File: src/rtl/game_turn_controller.sv
// Two-player board-game turn sequencer: dice in, pixel targets out.
// Optional macro BONUS_TILE_EN: tiles 2/4/6/8 advance one extra tile.
module game_turn_controller #(
   parameter int TILE_X0    = 20,
   parameter int TILE_PITCH = 60,
   parameter int LAST_TILE  = 9
) (
   input  logic       clk,
   input  logic       rst,
   input  logic [2:0] dice_value,
   input  logic       dice_valid,
   input  logic       restart,
   input  logic       turn_done,
   output logic [9:0] player1_pos_x,
   output logic [9:0] player2_pos_x,
   output logic       pos_valid,
   output logic       active_player,
   output logic       winner_valid,
   output logic       winner_id,
   output logic       dice_ready
);

   typedef enum logic [2:0] {
      S_IDLE,
      S_CALC,
      S_ISSUE,
      S_WAIT_DONE,
      S_CHECK,
      S_WIN
   } state_t;

   localparam logic [4:0] LP_LAST = 5'(LAST_TILE);
   localparam logic [9:0] LP_X0   = 10'(TILE_X0);

   state_t     r_state;
   logic [2:0] r_dice;
   logic [4:0] r_tile1;
   logic [4:0] r_tile2;
   logic [9:0] r_p1_x;
   logic [9:0] r_p2_x;
   logic       r_pos_valid;
   logic       r_active;
   logic       r_win_valid;
   logic       r_win_id;
   logic       r_restart_flag;
   logic       r_dice_ready;

   logic [4:0] w_cur_tile;
   logic [4:0] w_sum;
   logic [4:0] w_clamp;
   logic [4:0] w_new_tile;
   logic       w_dice_ok;
   logic [9:0] w_x1;
   logic [9:0] w_x2;

   assign w_cur_tile = r_active ? r_tile2 : r_tile1;
   // 5-bit sum cannot wrap for any LAST_TILE up to 25
   assign w_sum      = w_cur_tile + {2'b00, r_dice};
   assign w_clamp    = (w_sum > LP_LAST) ? LP_LAST : w_sum;

`ifdef BONUS_TILE_EN
   logic w_bonus;
   assign w_bonus    = (w_clamp == 5'd2) || (w_clamp == 5'd4) ||
                       (w_clamp == 5'd6) || (w_clamp == 5'd8);
   assign w_new_tile = !w_bonus           ? w_clamp :
                       (w_clamp >= LP_LAST) ? LP_LAST :
                       w_clamp + 5'd1;
`else
   assign w_new_tile = w_clamp;
`endif

   assign w_dice_ok = (dice_value != 3'd0) && (dice_value != 3'd7);
   assign w_x1      = 10'(TILE_X0 + TILE_PITCH * int'(r_tile1));
   assign w_x2      = 10'(TILE_X0 + TILE_PITCH * int'(r_tile2));

   always_ff @(posedge clk or negedge rst) begin
      if (!rst) begin
         r_state        <= S_IDLE;
         r_dice         <= 3'd0;
         r_tile1        <= 5'd0;
         r_tile2        <= 5'd0;
         r_p1_x         <= LP_X0;
         r_p2_x         <= LP_X0;
         r_pos_valid    <= 1'b0;
         r_active       <= 1'b0;
         r_win_valid    <= 1'b0;
         r_win_id       <= 1'b0;
         r_restart_flag <= 1'b0;
         r_dice_ready   <= 1'b1;
      end else begin
         r_pos_valid <= 1'b0;
         if (restart) begin
            r_tile1        <= 5'd0;
            r_tile2        <= 5'd0;
            r_active       <= 1'b0;
            r_win_valid    <= 1'b0;
            r_restart_flag <= 1'b1;
            r_state        <= S_ISSUE;
            r_dice_ready   <= 1'b0;
         end else begin
            unique case (r_state)
               S_IDLE: begin
                  if (dice_valid && w_dice_ok) begin
                     r_dice       <= dice_value;
                     r_state      <= S_CALC;
                     r_dice_ready <= 1'b0;
                  end
               end
               S_CALC: begin
                  if (r_active) r_tile2 <= w_new_tile;
                  else          r_tile1 <= w_new_tile;
                  r_state <= S_ISSUE;
               end
               S_ISSUE: begin
                  r_p1_x      <= w_x1;
                  r_p2_x      <= w_x2;
                  r_pos_valid <= 1'b1;
                  r_state     <= S_WAIT_DONE;
               end
               S_WAIT_DONE: begin
                  if (turn_done) r_state <= S_CHECK;
               end
               S_CHECK: begin
                  // a restart turn only re-centres the pieces
                  if (r_restart_flag) begin
                     r_restart_flag <= 1'b0;
                     r_state        <= S_IDLE;
                     r_dice_ready   <= 1'b1;
                  end else if (w_cur_tile == LP_LAST) begin
                     r_win_id    <= r_active;
                     r_win_valid <= 1'b1;
                     r_state     <= S_WIN;
                  end else begin
                     r_active     <= ~r_active;
                     r_state      <= S_IDLE;
                     r_dice_ready <= 1'b1;
                  end
               end
               S_WIN: begin
                  r_state <= S_WIN;
               end
               default: begin
                  r_state      <= S_IDLE;
                  r_dice_ready <= 1'b1;
               end
            endcase
         end
      end
   end

   assign player1_pos_x = r_p1_x;
   assign player2_pos_x = r_p2_x;
   assign pos_valid     = r_pos_valid;
   assign active_player = r_active;
   assign winner_valid  = r_win_valid;
   assign winner_id     = r_win_id;
   assign dice_ready    = r_dice_ready;

endmodule
File: config.mk
export PLATFORM = asap7
export DESIGN_NAME = game_turn_controller
export DESIGN_NICKNAME = d
export VERILOG_FILES = /design/src/rtl/game_turn_controller.sv
export SDC_FILE = /design/constraint.sdc
export NUM_CORES = 1
export LEC_CHECK = 0
export BUFFER_PORTS_ARGS = -buffer_cell BUFx2_ASAP7_75t_R
export CORE_MARGIN = 1
export CORE_UTILIZATION = 50
export CORNER = BC
export CTS_BUF_LIST = BUFx4_ASAP7_75t_R BUFx8_ASAP7_75t_R
export CTS_CLUSTER_DIAMETER = 25
export DETAILED_ROUTE_END_ITERATION = 12
export PLACE_DENSITY = 0.7
export SETUP_SLACK_MARGIN = 40.0
export SYNTH_ARGS = -nofsm -noshare
export SYNTH_HDL_FRONTEND = slang
export SYNTH_SLANG_ARGS = --single-unit
export TNS_END_PERCENT = 30
File: constraint.sdc
# times in ps, capacitances in fF
create_clock -name clk -period 490 [get_ports clk]
set_input_delay 24.5 -clock clk [delete_from_list [all_inputs] [get_ports clk]]
set_output_delay 24.5 -clock clk [all_outputs]
set_load 5 [all_outputs]
# == After elaboration in Yosys (flattened, before gate mapping) ==
# Cells that the tools add are included.
# word_totals
ff_bits,42
latchBits,0
mem_bits_rw,0
rom_bits,0
input_bits,8
out_inout_bits,25
wordCells,84
mem_count,0
# classes
add_sub_neg,3
n_mul,2
n_div,0
n_lt_le_gt_ge,1
eq_ne,14
shift,0
n_mux,31
n_bitwise,3
n_reduce_logical,18
# op_table
cell,n
$mux 5,8
$add 5x10->10 const A,2
$pmux 3 s6,1
$mul 4x5->8 const A,2
$mux 1,16
$mux 3,5
$reduce_and 3->1,4
$ne 3x3->1 const B,3
$reduce_and 2->1,4
$reduce_bool 2->1,4
$eq 3x2->1 const B,2
$eq 3x3->1 const B,2
$ne 2x2->1 const B,3
$add 5x3->5,1
$eq 5x4->1 const B,1
$gt 5x4->1 const B,1
$ne 4x4->1 const B,1
$reduce_and 4->1,1
$reduce_or 4->1,1
$eq 3x1->1 const B,1
$logic_not 3->1,1
$not 1->1,3
$pmux 1 s3,1
$reduce_bool 3->1,1
other kinds (2),3

# == Longest topological paths before layout ==
# Gate-level depths: netlist of the first run.
# depth
ltp_word,7
depth_mapped,11
ltp_nobuf,10

# == Worst setup path after synthesis of the first run ==
# OpenSTA, ideal clock, no wires.
# synth_timing
kind,register to register
from,register r_tile2[1]
to,"register r_p2_x[8], in the netlist player2_pos_x[8]"
setup_ps,14.7
t_arrival_ps,321.1
required_ps,475.3
setup_slack_ps,154.1
path_stages_with_launch,10
n_path_buf,1
synth_period_minus_slack_ps,335.9
cell_sequence,DFFASRHQNx1 > BUFx3 > INVx1 > FAx1 > XNOR2x2 > FAx1 > FAx1 > NOR2x1 > OR3x1 > AO31x2
# synth_via
elab_chain_len,2
# synth_rtl
element,line_no,source
start: declaration,38,logic [4:0] r_tile2;
start signal: assignment,110,if (r_active) r_tile2 <= w_new_tile;
$mul 4x5->8,74,assign w_x2 = 10'(TILE_X0 + TILE_PITCH * int'(r_tile2));
$add 5x10->10,74,
end signal: assignment,116,r_p2_x <= w_x2;
end: declaration,40,logic [9:0] r_p2_x;
# No other way between the ends.
# A chain may end at the register's enable or synchronous reset.

# == Final worst setup path of the first run ==
# layout_timing
from,register r_tile1[1]
to,"register r_p1_x[8], in the netlist player1_pos_x[8]"
# layout_via
elab_chain_len,2
# layout_rtl
element,line_no,source
start: declaration,37,logic [4:0] r_tile1;
start signal: assignment,111,else r_tile1 <= w_new_tile;
$mul 4x5->8,73,assign w_x1 = 10'(TILE_X0 + TILE_PITCH * int'(r_tile1));
$add 5x10->10,73,
end signal: assignment,115,r_p1_x <= w_x1;
end: declaration,39,logic [9:0] r_p1_x;
# No other way between the ends.

==> metrics.md, run 1 <==
| Metric | Value |
|---|---|
| Kind of cell adding the most delay to the critical path | `adder cells` |
| PortBufs | `28` |
| DP HPWL | `452.3 µm` |
| Share of cells above drive strength 1 | `28.36%` |
| Main synth FF type | `DFFASRHQNx1` |
| CP required | `519 ps` |
| Synth Warn # | `1` |
| Hold Vio Cnt, Final | `0` |
| HP Class | `in -> reg` |
| Drt first pass iters | `4` |
| Die footprint | `113.8 µm²` |
| Crit Path Class | `reg -> reg` |
| Final Setup Violations | `0` |
| Placed cells | `393` |
| # resized after CTS | `0` |
| Crit end category | `register` |
| Post-route ant nets | `0` |
| Slew HR | `61.43%` |
| First-pass GRT wire length | `1035 µm` |
| Grt total ovfl | `0` |
| Post-synth top area cell | `DFFASRHQNx1` |
| CTS tree | `built` |
| Peak Freq | `2703 MHz` |
| PwrDens | `9951 nW/µm²` |
| Max_cap viols | `0` |
| Crit path DAT | `399 ps` |
| Die width | `10.67 µm` |
| Tot GR Track Use | `6.947%` |
| Core area | `72.32 µm²` |
| Setup TNS | `0 ps` |
| RSZ-0062 raised after global routing | `false` |
| Filler-free cell count of the finished design | `404` |
| Worst skew pair latency | `42 ps` |
| Seq cells post-synth | `36` |
| Startpoint Class | `register` |
| Largest net degree at the start of global routing | `37` |
| Die Y-Extent | `10.67 µm` |
| Most common cell in the netlist | `INVx1` |
| Routability cong. | `0.5370` |
| Slowest CP cell | `DFFASRHQNx1` |
| Nets@finish | `359` |
| Post-Synthesis Cell Area | `37.59 µm²` |
| Clock-pin slew on the worst setup and hold paths | `18 ps` |
| WP buf/inv | `1` |
| P_leak | `22.49 nW` |
| Area Overhead vs Synth | `12.45%` |
| Top layer in use | `M5` |
| Measured slew at the worst slew-check pin | `123.4 ps` |
| M2 WL | `233 µm` |
| Fin crit period | `370.0 ps` |
| Row Count | `31` |
| Vias in the first global route | `2327` |
| # clock sinks | `36` |
| VDD IR max | `2.946 mV` |
| Pre-CTS WS | `120.1 ps` |
| Asr flop ratio synth | `100.0%` |
| Worst path cell trace | `INVx1, FAx1, XNOR2x2, FAx1, FAx1, NOR2x1, OR3x1, AO31x2` |
| Clock buffer depth | `2` |
| IO Pins | `33` |
| Top cell type's share of synthesized area | `36.31%` |
| Final period util | `75.52%` |
| Critical path's most frequent cell | `FAx1` |
| Layout Utilization | `58.45%` |
| H-Tree Depth | `2` |
| Sequential cell area fraction in the yosys report | `36.31%` |
| Fillers | `436` |
| CTS root buf | `BUFx4` |
| Top cells by area, synth | `DFFASRHQNx1 (36%), AO21x1 (6.3%), FAx1 (5.4%), INVx1 (5.2%), OR3x1 (4.9%)` |
| Status | `finished clean` |
| Worst Skew | `3.273 ps` |
| Diodes inserted | `0` |
| Syn_area_per_cell | `0.1323 µm²` |
| Vias per Instance | `6.037` |
| Post-DR wirelength/cell | `1.490 µm` |
| Setup slack after layout | `120.0 ps` |
| Synth cell types | `40` |
| DRC Markers | `0` |
| Max-slew violation count | `0` |
| M4 WL | `58 µm` |
| Max stage delay on crit path | `77 ps` |
| Drt initial violations | `73` |
| M3 wire length | `299 µm` |
| WL final | `602 µm` |
| Initial Utilization | `51.98%` |
| Critical Path Fanout Max | `13` |
| Synth cell count leaders | `INVx1 (45), DFFASRHQNx1 (36), AO21x1 (27)` |
| Via count | `2439` |
| Total power | `0.4206 mW` |
| Total CTS buffers | `5` |
| Mapped Cells | `284` |
[layout make-up]
type / count / area [µm²] / share of cell area, %
multi-input cells: 178 / 19.76 / 46.74
inverters: 49 / 2.304 / 5.450
tie cells: 40 / 1.750 / 4.139
well taps: 62 / 1.808 / 4.277
clock inverters: 2 / 0.1312 / 0.3105
clock buffers: 6 / 0.6124 / 1.449
repair buffers: 31 / 2.260 / 5.347
flip-flops and latches: 36 / 13.65 / 32.29
[layout by cell type, fill, tap and decap left out, drive strengths merged, types with 6 or more instances in the layout]
master	n
NAND2	10
OR3	22
BUF	37
OA21	13
DFFASRHQN	36
NOR2	13
OAI21	15
XNOR2	6
AND2	17
INV	51
AND3	13
AO21	27
FA	10
TIEHI	36
[flip-flops by register name (all words and copies together) (netlist names)]
signal,flops
pos_valid,1
winner_id,1
dice_ready,1
r_restart_flag,1
r_tile2,4
player1_pos_x,8
active_player,1
winner_valid,1
r_state,3
r_tile1,4
player2_pos_x,8
r_dice,3
[what timing repair did]
action / CTS / global route
endpoints found under the hold margin: 3 / 0
hold buffers: 3 / 0
setup buffers: 0 / 0
[per-layer routing]
layer | global-route usage, % | up-vias
M2 | 16.40 | 1348
M1 | - | 972
M4 | 2.416 | 15
M6 | 0 | 0
M3 | 13.77 | 104
M5 | 1.388 | 0
M7 | 0 | -
[report_power, final]
part | internal, mW | leakage (nW) | switching [mW] | total, mW
Clock | 0.0310 | 0.538 | 0.0376 | 0.0686
Combinational | 0.0892 | 18.0 | 0.113 | 0.202
Sequential | 0.124 | 3.93 | 0.0265 | 0.150
[worst paths after layout]
path                       startpoint                to  slack [ps]  cells past startpoint
min                         turn_done        r_state[0]           2                      3
max                        r_tile1[1]  player1_pos_x[8]         120                      8
max reg2reg                r_tile1[1]  player1_pos_x[8]         120                      8
min in group asynchronous         rst  player1_pos_x[8]           3                      1
max in group asynchronous         rst        dice_ready         434                      1
min reg2reg                dice_ready        dice_ready          47                      2
[worst min-delay path: cells and delay by family]
family	cells	cell delay (ps)
AOI/OAI and AO/OA	1	7
buffers and inverters	1	11
and+or+nand+nor	1	15
[cell families (layout without fill, tap and decap cells)]
family | count (synthesis) | count (layout) | synth area share (%)
buffers and inverters | 68 | 88 | 10.90
DFF | 36 | 36 | 36.31
AOI/OAI and AO/OA | 67 | 67 | 19.24
xor gates and xnor gates | 10 | 10 | 4.267
adders and majority gates | 15 | 15 | 7.176
other | 2 | 40 | 0.2327
and+or+nand+nor | 86 | 86 | 21.88
[stage by stage]
| stage | cell area, µm² | hold slack, ps |
|---|---|---|
| 2_1_floorplan | 39.25 | -1.292 |
| 3_3_place_gp | 41.31 | 42.53 |
| 3_5_place_dp | 41.31 | 42.87 |
| 4_1_cts | 42.27 | 2.133 |
| 5_1_grt | 42.27 | 2.307 |
| 6_report | 42.27 | 2.444 |
Note: power is estimated with default switching activity, not from simulation.
==> run 2, diff against run 1 <==
PLACE_DENSITY = 0.73   (was 0.7)
clock period = 300 ps   (was 490 ps; I/O delays follow)
==> run 2 against run 1 <==
Net effect: final cell count up 6.9%; sequential share of layout area is 1.9 points lower; count of clock-buffer cells in the layout down 1; die area unchanged; sequential cell count stayed put; worst setup slack got worse by 98 ps; global-route usage increased by 0.14 points; first-iteration DRC count increased by 25%; clock power up 60%; worst hold slack improved by 1.5 ps.
==> metrics.md, run 2 (synthesis gave the netlist of run 1 again) <==
| Metric | Value |
|---|---|
| CTS tree | `built` |
| Max_cap viols | `0 (unchanged)` |
| Reg2Reg Depth | `9 (+1)` |
| First-pass GRT wire length | `1061 µm (+2.5%)` |
| Final period util | `92.70% (+17 points)` |
| Area Overhead vs Synth | `19.51%` |
| Post-Place Cell Area | `42.35 µm² (+2.5%)` |
| H-Tree Depth | `2 (unchanged)` |
| RSZ-0062 raised after global routing | `true` |
| Tot GR Track Use | `7.092% (+0.14 points)` |
| Slew HR | `62.15% (+0.72 points)` |
| Worst path cell trace | `INVx4, FAx1, XNOR2x2, FAx1, FAx1, BUFx3, NOR2x2, OR3x1, AO31x2` |
| Row Count | `31 (unchanged)` |
| Post-route ant nets | `0 (unchanged)` |
| P_leak | `26.22 nW (+17%)` |
| Routability cong. | `0.5106 (-4.9%)` |
| Crit Path Class | `reg -> reg` |
| Clock buffer depth | `2 (unchanged)` |
| Commonest non-fill, non-tap cell in the layout | `INVx1` |
| M3 wire length | `308 µm (+3.0%)` |
| Most frequent cells in the layout | `INVx1 (42), DFFASRHQNx1 (36), TIEHIx1 (36), BUFx2 (36), AO21x1 (27)` |
| Final Setup Violations | `0 (unchanged)` |
| Crit path DAT | `308 ps (-92 ps)` |
| Via count | `2536 (+4.0%)` |
| Share of cells above drive strength 1 | `35.41% (+7.0 points)` |
| Post-DR wirelength/cell | `1.400 µm (-6.0%)` |
| Hold Vio Cnt, Final | `0 (unchanged)` |
| Critical path's most frequent cell | `FAx1` |
| M4 WL | `52 µm (-10%)` |
| Kind of cell adding the most delay to the critical path | `adder cells` |
| HP Class | `in -> reg` |
| WL final | `605 µm (+0.50%)` |
| Vias in the first global route | `2440 (+4.9%)` |
| Max-slew violation count | `0 (unchanged)` |
| Die width | `10.67 µm (unchanged)` |
| PortBufs | `28 (unchanged)` |
| DRC Markers | `0 (unchanged)` |
| Largest net degree at the start of global routing | `37 (unchanged)` |
| Clock-pin slew on the worst setup and hold paths | `17 ps (about the same)` |
| Startpoint Class | `register` |
| IO Pins | `33 (unchanged)` |
| Die Y-Extent | `10.67 µm (unchanged)` |
| CP required | `329 ps (-190 ps)` |
| Die footprint | `113.8 µm² (unchanged)` |
| Status | `finished clean` |
| Nets@finish | `387 (+7.8%)` |
| Grt total ovfl | `0 (unchanged)` |
| Diodes inserted | `0 (unchanged)` |
| Drt first pass iters | `3 (-1)` |
| Vias per Instance | `5.870 (-2.8%)` |
| # clock sinks | `36 (unchanged)` |
| Initial Utilization | `51.98% (unchanged)` |
| Measured slew at the worst slew-check pin | `121.1 ps (-2.312 ps)` |
| WP buf/inv | `2 (+1)` |
| Critical Path Fanout Max | `3 (-10)` |
| Total CTS buffers | `5 (unchanged)` |
| Slowest CP cell | `DFFASRHQNx1` |
| Drt initial violations | `91 (+25%)` |
| Filler-free cell count of the finished design | `432 (+6.9%)` |
| Worst Skew | `2.262 ps (-1.010 ps)` |
| Hold path depth | `4 (+1)` |
| VDD IR max | `4.280 mV (+45%)` |
| Worst skew pair latency | `42 ps (about the same)` |
| CTS root buf | `BUFx4` |
| Post-route cell area | `44.92 µm² (+6.3%)` |
| Max stage delay on crit path | `52 ps (-25 ps)` |
| M2 WL | `231 µm (-0.86%)` |
| Fin crit period | `278.1 ps (-91.92 ps)` |
| Crit end category | `register` |
| Setup slack after layout | `21.89 ps (-98.08 ps)` |
| Core area | `72.32 µm² (unchanged)` |
| Worst path depth | `9 (+1)` |
| PwrDens | `15650 nW/µm² (+57%)` |
| DP HPWL | `462.2 µm (+2.2%)` |
| Placed cells | `404 (+2.8%)` |
| Peak Freq | `3596 MHz (+33%)` |
| Pre-CTS WS | `6.440 ps (-113.7 ps)` |
| Total power | `0.7031 mW (+67%)` |
run 2: changes by cell type in the layout (fill, tap and decap cells not counted):
cell	change
NOR2x1	-2
NOR2x2	+2
BUFx2	+5
OR3x2	+1
INVx1	-3
BUFx4f	+2
BUFx4	-1
INVx2	+1
INVx4	+3
BUFx3	+21
OR3x1	-1
run 2: worst paths after layout:
| check | start | end | slack, ps |
|---|---|---|---|
| max in group asynchronous | rst | player2_pos_x[2] | 244 |
| min reg2reg | dice_ready | dice_ready | 47 |
| max | r_tile2[1] | player2_pos_x[8] | 22 |
| min in group asynchronous | rst | player1_pos_x[8] | 5 |
| max reg2reg | r_tile2[1] | player2_pos_x[8] | 22 |
| min | turn_done | r_state[0] | 4 |
run 2: where the power goes:
part	internal (mW)	switching (mW)	total (mW)
sequential	0.202	0.0347	0.236
combinational	0.160	0.197	0.356
clock	0.0449	0.0654	0.110
run 2: area by class of cell:
type	instances	area, µm²
fill	407	27.40
multi-input combinational	178	19.89
sequential	36	13.65
timing repair buffer	59	4.695
inverter	49	2.406
tap	62	1.808
tie	40	1.750
clock buffer	5	0.5103
clock inverter	3	0.2187
run 2: worst min-delay path, cell delays in order:
cell     delay (ps)
BUFx2            10
BUFx2            12
OR4x1            15
OAI22x1           7
run 2: what timing repair did:
action	4_1_cts	5_1_grt
hold buffers	8	0
hold endpoints to repair	36	0
pin swaps	9	11
endpoints found under the setup margin	10	10
resized for setup	2	4
gates cloned	0	0
setup buffers	8	4
run 2: metal layers:
metal  GRT usage (%)  share of wire, %  vias up
M1                 -                 -     1029
M2             15.88                38     1397
M3             14.44                51       98
M4             2.669               8.6       12
M5             1.650               2.1        0
M6                 0                 0        0
M7                 0                 0        -
run 2: stage by stage:
stage	TNS [ps]	hold slack (ps)	utilization, %
2_1_floorplan	-63.08	-10.79	-
3_3_place_gp	0	32.98	58.57
3_5_place_dp	0	33.45	58.57
4_1_cts	0	2.746	61.47
5_1_grt	0	3.455	62.12
6_report	0	3.911	62.12
